$ cat src/rtl/dcache_ctrl.sv
// rtl/dcache_ctrl.sv - direct-mapped write-back data cache controller
module dcache_ctrl #(
  parameter int NUM_BLOCKS  = 8,
  parameter int BLOCK_BYTES = 4,
  parameter int TAG_W       = 3
) (
  input  logic        CLK,
  input  logic        RESET,
  input  logic        READ,
  input  logic        WRITE,
  input  logic [7:0]  ADDRESS,
  input  logic [7:0]  WRITEDATA,
  output logic [7:0]  READDATA,
  output logic        BUSYWAIT,
  output logic        MEM_READ,
  output logic        MEM_WRITE,
  output logic [5:0]  MEM_ADDRESS,
  output logic [31:0] MEM_WRITEDATA,
  input  logic [31:0] MEM_READDATA,
  input  logic        MEM_BUSYWAIT
);

  localparam int IDX_W  = $clog2(NUM_BLOCKS);
  localparam int OFF_W  = $clog2(BLOCK_BYTES);
  localparam int LINE_W = BLOCK_BYTES * 8;

  typedef enum logic [1:0] {
    IDLE      = 2'd0,
    WRITEBACK = 2'd1,
    FETCH     = 2'd2,
    UPDATE    = 2'd3
  } state_t;

  state_t                state;
  logic [LINE_W-1:0]     line_q [NUM_BLOCKS];
  logic [TAG_W-1:0]      tag_q  [NUM_BLOCKS];
  logic [NUM_BLOCKS-1:0] valid_q;
  logic [NUM_BLOCKS-1:0] dirty_q;
  logic [LINE_W-1:0]     fill_q;

  logic [TAG_W-1:0]      tag;
  logic [IDX_W-1:0]      idx;
  logic [OFF_W-1:0]      off;
  logic                  req;
  logic                  hit;
  logic                  victim_dirty;

  // Address split: tag | index | byte offset
  assign tag = ADDRESS[7 -: TAG_W];
  assign idx = ADDRESS[OFF_W +: IDX_W];
  assign off = ADDRESS[OFF_W-1:0];

  // A request with both strobes high is handled as a store
  assign req          = READ | WRITE;
  assign hit          = valid_q[idx] && (tag_q[idx] == tag);
  assign victim_dirty = valid_q[idx] && dirty_q[idx];

  // Stall whenever a miss is being serviced or a new request misses
  assign BUSYWAIT = !RESET && ((state != IDLE) || (req && !hit));

  // Load data comes straight from the array so a hit costs no cycle
  assign READDATA = RESET ? 8'h00 : line_q[idx][{off, 3'b000} +: 8];

  // Miss-handling FSM, store-hit commit and fill of the line arrays
  always_ff @(posedge CLK) begin
    if (RESET) begin
      state         <= IDLE;
      valid_q       <= '0;
      dirty_q       <= '0;
      fill_q        <= '0;
      MEM_READ      <= 1'b0;
      MEM_WRITE     <= 1'b0;
      MEM_ADDRESS   <= '0;
      MEM_WRITEDATA <= '0;
    end else begin
      case (state)
        IDLE: begin
          if (req) begin
            if (hit) begin
              if (WRITE) begin
                line_q[idx][{off, 3'b000} +: 8] <= WRITEDATA;
                dirty_q[idx]                    <= 1'b1;
              end
            end else if (victim_dirty) begin
              state         <= WRITEBACK;
              MEM_WRITE     <= 1'b1;
              MEM_ADDRESS   <= {tag_q[idx], idx};
              MEM_WRITEDATA <= line_q[idx];
            end else begin
              state       <= FETCH;
              MEM_READ    <= 1'b1;
              MEM_ADDRESS <= {tag, idx};
            end
          end
        end

        WRITEBACK: begin
          if (!MEM_BUSYWAIT) begin
            state         <= FETCH;
            MEM_WRITE     <= 1'b0;
            MEM_WRITEDATA <= '0;
            MEM_READ      <= 1'b1;
            MEM_ADDRESS   <= {tag, idx};
          end
        end

        FETCH: begin
          if (!MEM_BUSYWAIT) begin
            state       <= UPDATE;
            MEM_READ    <= 1'b0;
            MEM_ADDRESS <= '0;
            fill_q      <= MEM_READDATA;
          end
        end

        UPDATE: begin
          line_q[idx]  <= fill_q;
          tag_q[idx]   <= tag;
          valid_q[idx] <= 1'b1;
          dirty_q[idx] <= 1'b0;
          state        <= IDLE;
        end

        default: state <= IDLE;
      endcase
    end
  end

endmodule

$ cat config.mk
export PLATFORM = asap7
export DESIGN_NAME = dcache_ctrl
export DESIGN_NICKNAME = d
export VERILOG_FILES = /design/src/rtl/dcache_ctrl.sv
export SDC_FILE = /design/constraint.sdc
export NUM_CORES = 1
export LEC_CHECK = 0
export BUFFER_PORTS_ARGS = -buffer_cell BUFx2_ASAP7_75t_R
export CAP_MARGIN = 30
export CORE_ASPECT_RATIO = 0.5
export CORE_MARGIN = 1
export CORE_UTILIZATION = 40
export CORNER = TC
export CTS_BUF_LIST = BUFx8_ASAP7_75t_R
export DETAILED_ROUTE_END_ITERATION = 7
export SLEW_MARGIN = 30
export SYNTH_ARGS = -nofsm -noshare
export SYNTH_HDL_FRONTEND = slang
export SYNTH_SLANG_ARGS = --single-unit
$ cat constraint.sdc
# times in ps, capacitances in fF
create_clock -name CLK -period 315 [get_ports CLK]
set_clock_uncertainty 15 [all_clocks]
set_input_delay 15.75 -clock CLK [delete_from_list [all_inputs] [get_ports CLK]]
set_output_delay 15.75 -clock CLK [all_outputs]
set_load 2 [all_outputs]
; Word level (Yosys, flattened, before mapping)
; Memories as Yosys holds them, arrays and structs flattened.
; Index checks and enable logic that the tools add are counted.
[word_totals]
regBits = 90
ram_bits = 280
input_bits = 53
output_inout_bits = 49
word_cells = 164
memories = 2
[memory_table]
columns = name, depth, width, rd, rd_clocked_by_memory_dff, wr, line
row1 = line_q, 8, 32, 1, 0, 1, 35  ; logic [LINE_W-1:0] line_q [NUM_BLOCKS];
row2 = tag_q, 8, 3, 1, 0, 1, 36  ; logic [TAG_W-1:0] tag_q [NUM_BLOCKS];
[op_classes]
n_addsub = 1
n_lt_le_gt_ge = 2
eq_ne = 12
shifts = 3
mux = 79
n_bitwise = 38
n_reduce_logical = 19
[ops]
columns = cell, n
row1 = two-way mux 32 bit, 5
row2 = one-hot mux 32 bit (2 select lines), 1
row3 = two-way mux 1 bit, 51
row4 = OR 1 bit, 33
row5 = two-way mux 8 bit, 4
row6 = "variable shift 8 x 7 -> 32 bit, first input constant", 1
row7 = variable part select 32 x 6 -> 8 bit, 1
row8 = variable part select 8 x 7 -> 32 bit, 1
row9 = two-way mux 6 bit, 5
row10 = one-hot mux 6 bit (3 select lines), 1
row11 = "inequality test 2 bit, second input constant", 8
row12 = OR 8 bit, 2
row13 = one-hot mux 8 bit (2 select lines), 1
row14 = two-way mux 2 bit, 5
row15 = AND reduction 5 bit, 2
row16 = AND 8 bit, 1
row17 = NOT 8 bit, 1
row18 = one-hot mux 2 bit (4 select lines), 1
row19 = AND reduction 4 bit, 2
row20 = negator 5 -> 7 bit, 1
row21 = binary-select mux 1 bit (select 3 bit), 2
row22 = AND reduction 6 bit, 1
row23 = nonzero test 2 bit, 3
row24 = logical AND 1 bit, 5
row25 = other kinds (14), 16

; Longest topological paths before layout
; Gate-level depths: netlist of run 1.
[depth]
depth_word = 9
mapped_depth = 12
mapped_depth_nobuf = 8

; Least setup slack after synthesis of run 1
; No wires, ideal clock.
[synth_path]
path_kind = register to register
startpoint = register valid_q[0]
endpoint = register MEM_WRITEDATA[10]
setup_ps = 5.7
t_arrival_ps = 314.3
required_time_ps = 294.3
setup_slack_ps = -20.0
path_stages_with_launch = 11
path_buffers = 2
period_less_slack_ps = 335.0
cell_sequence = DFFHQNx1 OR4x1 OA21x2 OA211x2 AO21x1 AO21x1 BUFx6f OA21x2 BUFx6f AND3x1 AO21x2
[synth_between]
elab_chain_cells = 5
elab_cells_between_ends = 7
classes_between = eq/ne: 2 / mux: 2 / reduce/logical: 3
[synth_lines]
columns = element, line
row1 = "start, declared", 37  ; logic [NUM_BLOCKS-1:0] valid_q;
row2 = "start signal, assigned", 68  ; valid_q <= '0;
row3 = "start signal, assigned by index", 119  ; valid_q[idx] <= 1'b1;
row4 = binary-select mux 1 bit (select 3 bit) (*), "55, 56"
row5 = two-way mux 1 bit (not written as such) (*), "55, 56"
row6 = logical AND 1 bit (on tied branches), "56, 55"
row7 = inequality test 2 bit (no line), n/a
row8 = AND reduction 5 bit (no line) (*), n/a
row9 = "end signal, assigned", 88  ; MEM_WRITEDATA <= line_q[idx];
row10 = "end, declared", 18  ; output logic [31:0] MEM_WRITEDATA,
; Mark *: on every way between the ends. The rest lies on a longest branch, timed or not. The select of a mux whose other input is x is not followed.
; A chain may end at the register's enable or synchronous reset.

; Final worst setup path of run 1
[layout_path]
startpoint = memory line_q[4][29] in the netlist's numbering
endpoint = output READDATA[5]
[layout_between]
elab_chain_cells = 3
[layout_lines]
columns = element, line
row1 = "start, declared", 35
row2 = memory read (8 x 32 bit), n/a
row3 = variable part select 32 x 6 -> 8 bit, 62  ; assign READDATA = RESET ? 8'h00 : line_q[idx][{off, 3'b000} +: 8];
row4 = two-way mux 8 bit, 62
row5 = "end, declared", 13  ; output logic [7:0] READDATA,
; Every way passes these cells.

==> metrics.cfg, run 1 <==
[sta]
rsz0062_at_grt=true
fmax_mhz=2620
final.setup.tns_ps=-14312
post-route-period-util_pct=121
tightest_slew_ps=195
fin_ws_ps=-66.1
finalSetupViolCount=315
hold_violations=0
post-route-min-period_ps=381
slew_headroom_pct=39.1
slew_violations=0

[clock_network]
clk_latency_ps=86
htreeDepth=2
tritoncts=done
clock-sinks=370
cts_root_buf=BUFx8
cts_max_path_buffers=3
cts_buffers=43
clk_pin_slew_ps=16

[floorplan]
rows=66
ios=102
chipWidth_um=38.1
dieHeight_um=20.0
core_area_sq_um=642
die_area_sq_um=763
start_util_pct=40.6

[global_routing]
grt_pass1_wl_mm=11.1
grt.overflow.total=0
grt_pass1_vias=18400
grt_start_max_net_pins=44
track_usage_pct=11.9

[place]
place_congestion=0.608
dpl.hpwl_mm=5.48
dp.cells=2265
io_buffers=101

[job]
cap_viol_max_count=0

[finish]
instances_no_fill=2598
antenna_cells=0
fillers=3197
final_common_cell=DFFHQNx1
multi_input_area_sq_um=136
register_area_sq_um=108
area_growth_pct=24.1
drive_gt1_share_pct=42.7
nets=2451
final_cell_mix=DFFHQNx1 (370), AND3x1 (306), AOI21x1 (270)

[hold_path]
min_path_type=in -> reg

[logic_synthesis]
syn_area_sq_um=260
synth.avg_cell_area_sq_um=0.137
synth_cells=1904
ys_seq_area_share_pct=41.4
yosysUniqueCellTypes=40
synth_seq_cells=370
yosys_warnings=1
syn_nets=1957

[detailed_routing]
firstDrtPassIters=6
finalWirelength_mm=7.77
vias=21200
dr.first_iter.drc_count=458
drc_errors=0
viasPerCell=8.17
ant_nets=0
wl_per_cell_um=2.99

[worst_setup_path]
cp_cell_sequence=OR3x1 -> OA211x2 -> AO21x1 -> OA211x2 -> INVx2 -> AO22x2 -> OA21x2 -> BUFx6f
critPathArrivalTime_ps=350
cp_max_fo=2
critPathMostFrequentCell=OA211x2
slowest_delay_ps=54
cp-end-kind=primary output
critPathLaunchType=flop
critPathRequiredTime_ps=284
critPathSlowestCell=DFFHQNx1
crit_type=reg -> out

[power_and_ir_drop]
p_leak_nw=341
power_density_nw_per_um2=11100
ir_drop_v=0.00446

[outcome]
outcome=finished with violations
violations=negative setup slack

==> cells by family after synthesis <==
group / count (synthesis) / synth area share [%]
AOI/OAI and AO/OA: 660 / 29.9
and+or+nand+nor: 632 / 21.9
DFF: 370 / 41.4
buffers and inverters: 242 / 6.78
==> final cells by class <==
cell class	count	share of cell area, %
multi-input combinational	1292	42.1
sequential	370	33.4
timing repair buffer	599	18.3
clock buffer	57	3.08
tap	166	1.50
inverter	92	1.29
clock inverter	22	0.325
==> critical path, delay by kind of cell (launching register included) <==
family / cells / cell delay (ps)
flops: 1 / 54
buf+inv: 2 / 30
simple gates: 1 / 30
compound gates: 5 / 149
==> synthesized netlist by cell type (all sizes together) <==
cell type,instances,area (sq um)
AO211,2,0.467
OR2,14,1.22
AO32,6,0.700
AND3,309,27.0
OA211,60,7.00
NOR2,65,5.74
INV,92,4.10
AOI21,270,31.5
AND2,80,7.12
OR4,5,0.510
OA22,59,8.60
AO221,5,0.729
AND4,1,0.102
OA21,50,5.10
OA33,2,0.292
OA222,15,2.62
AOI22,3,0.437
AO22,16,2.11
AO33,5,0.729
BUF,150,13.6
AO21,116,10.6
OR3,37,3.24
AOI221,2,0.408
OAI22,29,4.23
OAI21,20,2.33
OR5,2,0.233
DFFHQN,370,108
NAND2,119,11.9
==> report_power, final <==
part	switching (mW)	total, mW	internal, mW
Clock	0.512	1.14	0.623
Sequential	0.113	1.77	1.65
Combinational	0.307	0.673	0.366
Total	0.932	3.58	2.64
==> repair_timing <==
action / 4_1_cts / 5_1_grt
pin swaps: 149 / 101
gates resized for setup: 162 / 26
hold endpoints to repair: 141 / 0
cloned: 24 / 0
hold buffers: 158 / 0
setup buffers: 60 / 17
endpoints found under the setup margin: 315 / 328
==> final timing paths <==
check,startpoint,endpoint,slack [ps],cells past startpoint
worst max-delay path,line_q[4][29],READDATA[5],-66,8
worst min-delay path,WRITEDATA[6],line_q[4][22],6,6
worst max register to register,valid_q[0],line_q[4][17],-62,11
worst min register to register,line_q[6][18],line_q[6][18],36,1
==> through the flow <==
| step | util [%] | total power, mW | worst slack (ps) | cell area, sq um | hold slack (ps) |
|---|---|---|---|---|---|
| 3_5_place_dp | 44.3 | 2.38 | -70.1 | 284 | 35.9 |
| 4_1_cts | 50.0 | 3.56 | -70.9 | 321 | 0.921 |
| 6_report | 50.4 | 3.58 | -66.1 | 323 | 6.19 |
| 5_1_grt | 50.4 | 3.66 | -77.7 | 323 | 1.93 |
| 3_3_place_gp | 44.3 | 2.38 | -66.1 | 284 | 35.9 |
| 2_1_floorplan | - | 2.21 | -20.0 | 260 | 14.4 |
==> sequential cells by signal, indices dropped and copies added, names as in the netlist <==
signal,count
MEM_ADDRESS,6
MEM_READ,1
MEM_WRITE,1
MEM_WRITEDATA,32
dirty_q,8
fill_q,32
line_q,256
state,2
tag_q,24
valid_q,8
==> layer usage <==
metal,vias up,routed length (um),GRT usage [%]
M7,-,9,0.132
M2,11700,3050,30.0
M6,2,0,0
M4,189,1050,4.27
M3,1578,3450,21.8
M5,2,210,2.19
M1,7775,-,-
Note: power is estimated with default switching activity, not from simulation.
==> run 2: changes to the inputs <==
- REMOVE_ABC_BUFFERS: not set -> 1
==> run 2 against run 1 <==
Against the previous run: the run still ends with negative setup slack unresolved; cell area down 0.92%; global-route usage up 0.34 points; largest cell class unchanged; combinational power down 3%; flip-flop and latch count unchanged; sequential power about the same; critical endpoint is now line_q[7][13]; maximum frequency down 3.4%; non-clock buffer count down 18; highest routed layer is now M5; routed wire length up 2.9%; largest power group unchanged; register-to-register slack worse by 17 ps.
==> metrics.cfg, run 2 (synthesized netlist as in run 1, its figures left out) <==
[power_and_ir_drop]
fin_total_pwr_mw=3.48
power_density_nw_per_um2=10900
p_leak_nw=336
ir_drop_v=0.00370

[detailed_routing]
dr.max_layer_used=M5
ant_nets=0
dr_wl_m4_mm=1.06
finalWirelength_mm=7.99
vias=21400
wl_m3_mm=3.59
dr.first_iter.drc_count=453
wl_per_cell_um=3.11
firstDrtPassIters=4
drc_errors=0
viasPerCell=8.33
wirelength_m2_mm=3.14

[place]
dp.cells=2272
dpl.hpwl_mm=5.42
place_area_sq_um=285
io_buffers=101
place_congestion=0.608
dp_slack_ps=-81.9

[sta]
fin_ws_ps=-79.5
slew_headroom_pct=65.5
post-route-min-period_ps=394
rsz0062_at_grt=true
hold_violations=0
post-route-period-util_pct=125
slew_violations=0
tightest_slew_ps=110
worst_hold_slack_ps=2.02
fmax_mhz=2530
finalSetupViolCount=313

[finish]
fillers=3258
final_cell_mix=DFFHQNx1 (370), AND3x1 (307), AOI21x1 (270)
antenna_cells=0
nets=2432
fin_area_sq_um=320
drive_gt1_share_pct=42.1
largest_register=line_q
area_growth_pct=23.0
reg_top3=line_q (256), MEM_WRITEDATA (32), fill_q (32)
instances_no_fill=2569
largest_reg_flops=256
final_common_cell=DFFHQNx1

[worst_setup_path]
critPathRequiredTime_ps=372
critPathArrivalTime_ps=451
critPathLaunchType=flop
cp-end-kind=flop
reg2reg_slack_ps=-79
critPathMostFrequentCell=AOI21x1
slowest_delay_ps=55
crit_type=reg -> reg
cp_max_fo=8
cp_cell_sequence=OR4x1 -> OA21x2 -> OA211x2 -> AO21x1 -> BUFx3 -> AOI21x1 -> AO32x2 -> BUFx6f -> BUFx12f -> NAND2x2 -> AOI21x1
critPathSlowestCell=DFFHQNx1

[outcome]
outcome=finished with violations
violations=negative setup slack

[job]
cap_viol_max_count=0

[floorplan]
core_area_sq_um=642
start_util_pct=40.6
chipWidth_um=38.1
ios=102
dieHeight_um=20.0
die_area_sq_um=763
rows=66

[clock_network]
cts_max_path_buffers=3
htreeDepth=2
cts_root_buf=BUFx8
cts_buffers=42
clk_pin_slew_ps=17
tritoncts=done
clk_latency_ps=88
clock-sinks=370

[global_routing]
track_usage_pct=12.2
grt_pass1_wl_mm=11.4
grt.overflow.total=0
grt_pass1_vias=18500
grt_start_max_net_pins=44

[hold_path]
min_path_type=in -> reg

run 2: path summary, 6_finish.rpt:
| path | start | end | cells past startpoint |
|---|---|---|---|
| setup / recovery | valid_q[0] | line_q[7][13] | 11 |
| hold / removal | ADDRESS[6] | tag_q[7][1] | 5 |
| setup reg to reg | valid_q[0] | line_q[7][13] | 11 |
| hold reg to reg | line_q[0][21] | line_q[0][21] | 1 |
run 2: metrics by stage:
step                util [%]  TNS, ps
detailed placement      44.5   -22681
global placement        44.5   -22802
finish                  49.9   -19466
CTS                     49.5   -19666
global route            49.9   -22253
floorplan                  -   -82869
run 2: critical path: cells and delay by family, from the launching register on:
family                 cells  cell delay, ps
flip-flops                 1              55
AO/OA/AOI/OAI              6             167
buffers and inverters      3              73
AND/OR/NAND/NOR            2              58
run 2: timing repair:
item | in CTS | in global routing
hold buffers | 155 | 2
cloned | 26 | 1
hold endpoints to repair | 116 | 4
resized for setup | 138 | 31
setup endpoints to repair | 313 | 341
setup buffers | 38 | 14
pin swaps | 191 | 51
run 2: report_power, final:
group	internal, mW	total (mW)	switching (mW)
clock	0.548	1.06	0.513
sequential	1.65	1.77	0.113
combinational	0.353	0.653	0.300
run 2: final cells by class:
class | count | area [sq um] | share of cell area, %
clock inverter | 18 | 0.904 | 0.282
tap | 166 | 4.84 | 1.51
sequential | 370 | 108 | 33.7
timing repair buffer | 581 | 57.6 | 18.0
inverter | 92 | 4.18 | 1.31
multi-input combinational | 1292 | 136 | 42.5
clock buffer | 50 | 8.75 | 2.73
run 2: metal layers:
layer | global-route usage, % | up-vias
M2 | 30.9 | 11900
M7 | 0 | -
M1 | - | 7727
M5 | 2.15 | 0
M4 | 3.82 | 183
M3 | 23.0 | 1565
M6 | 0 | 0
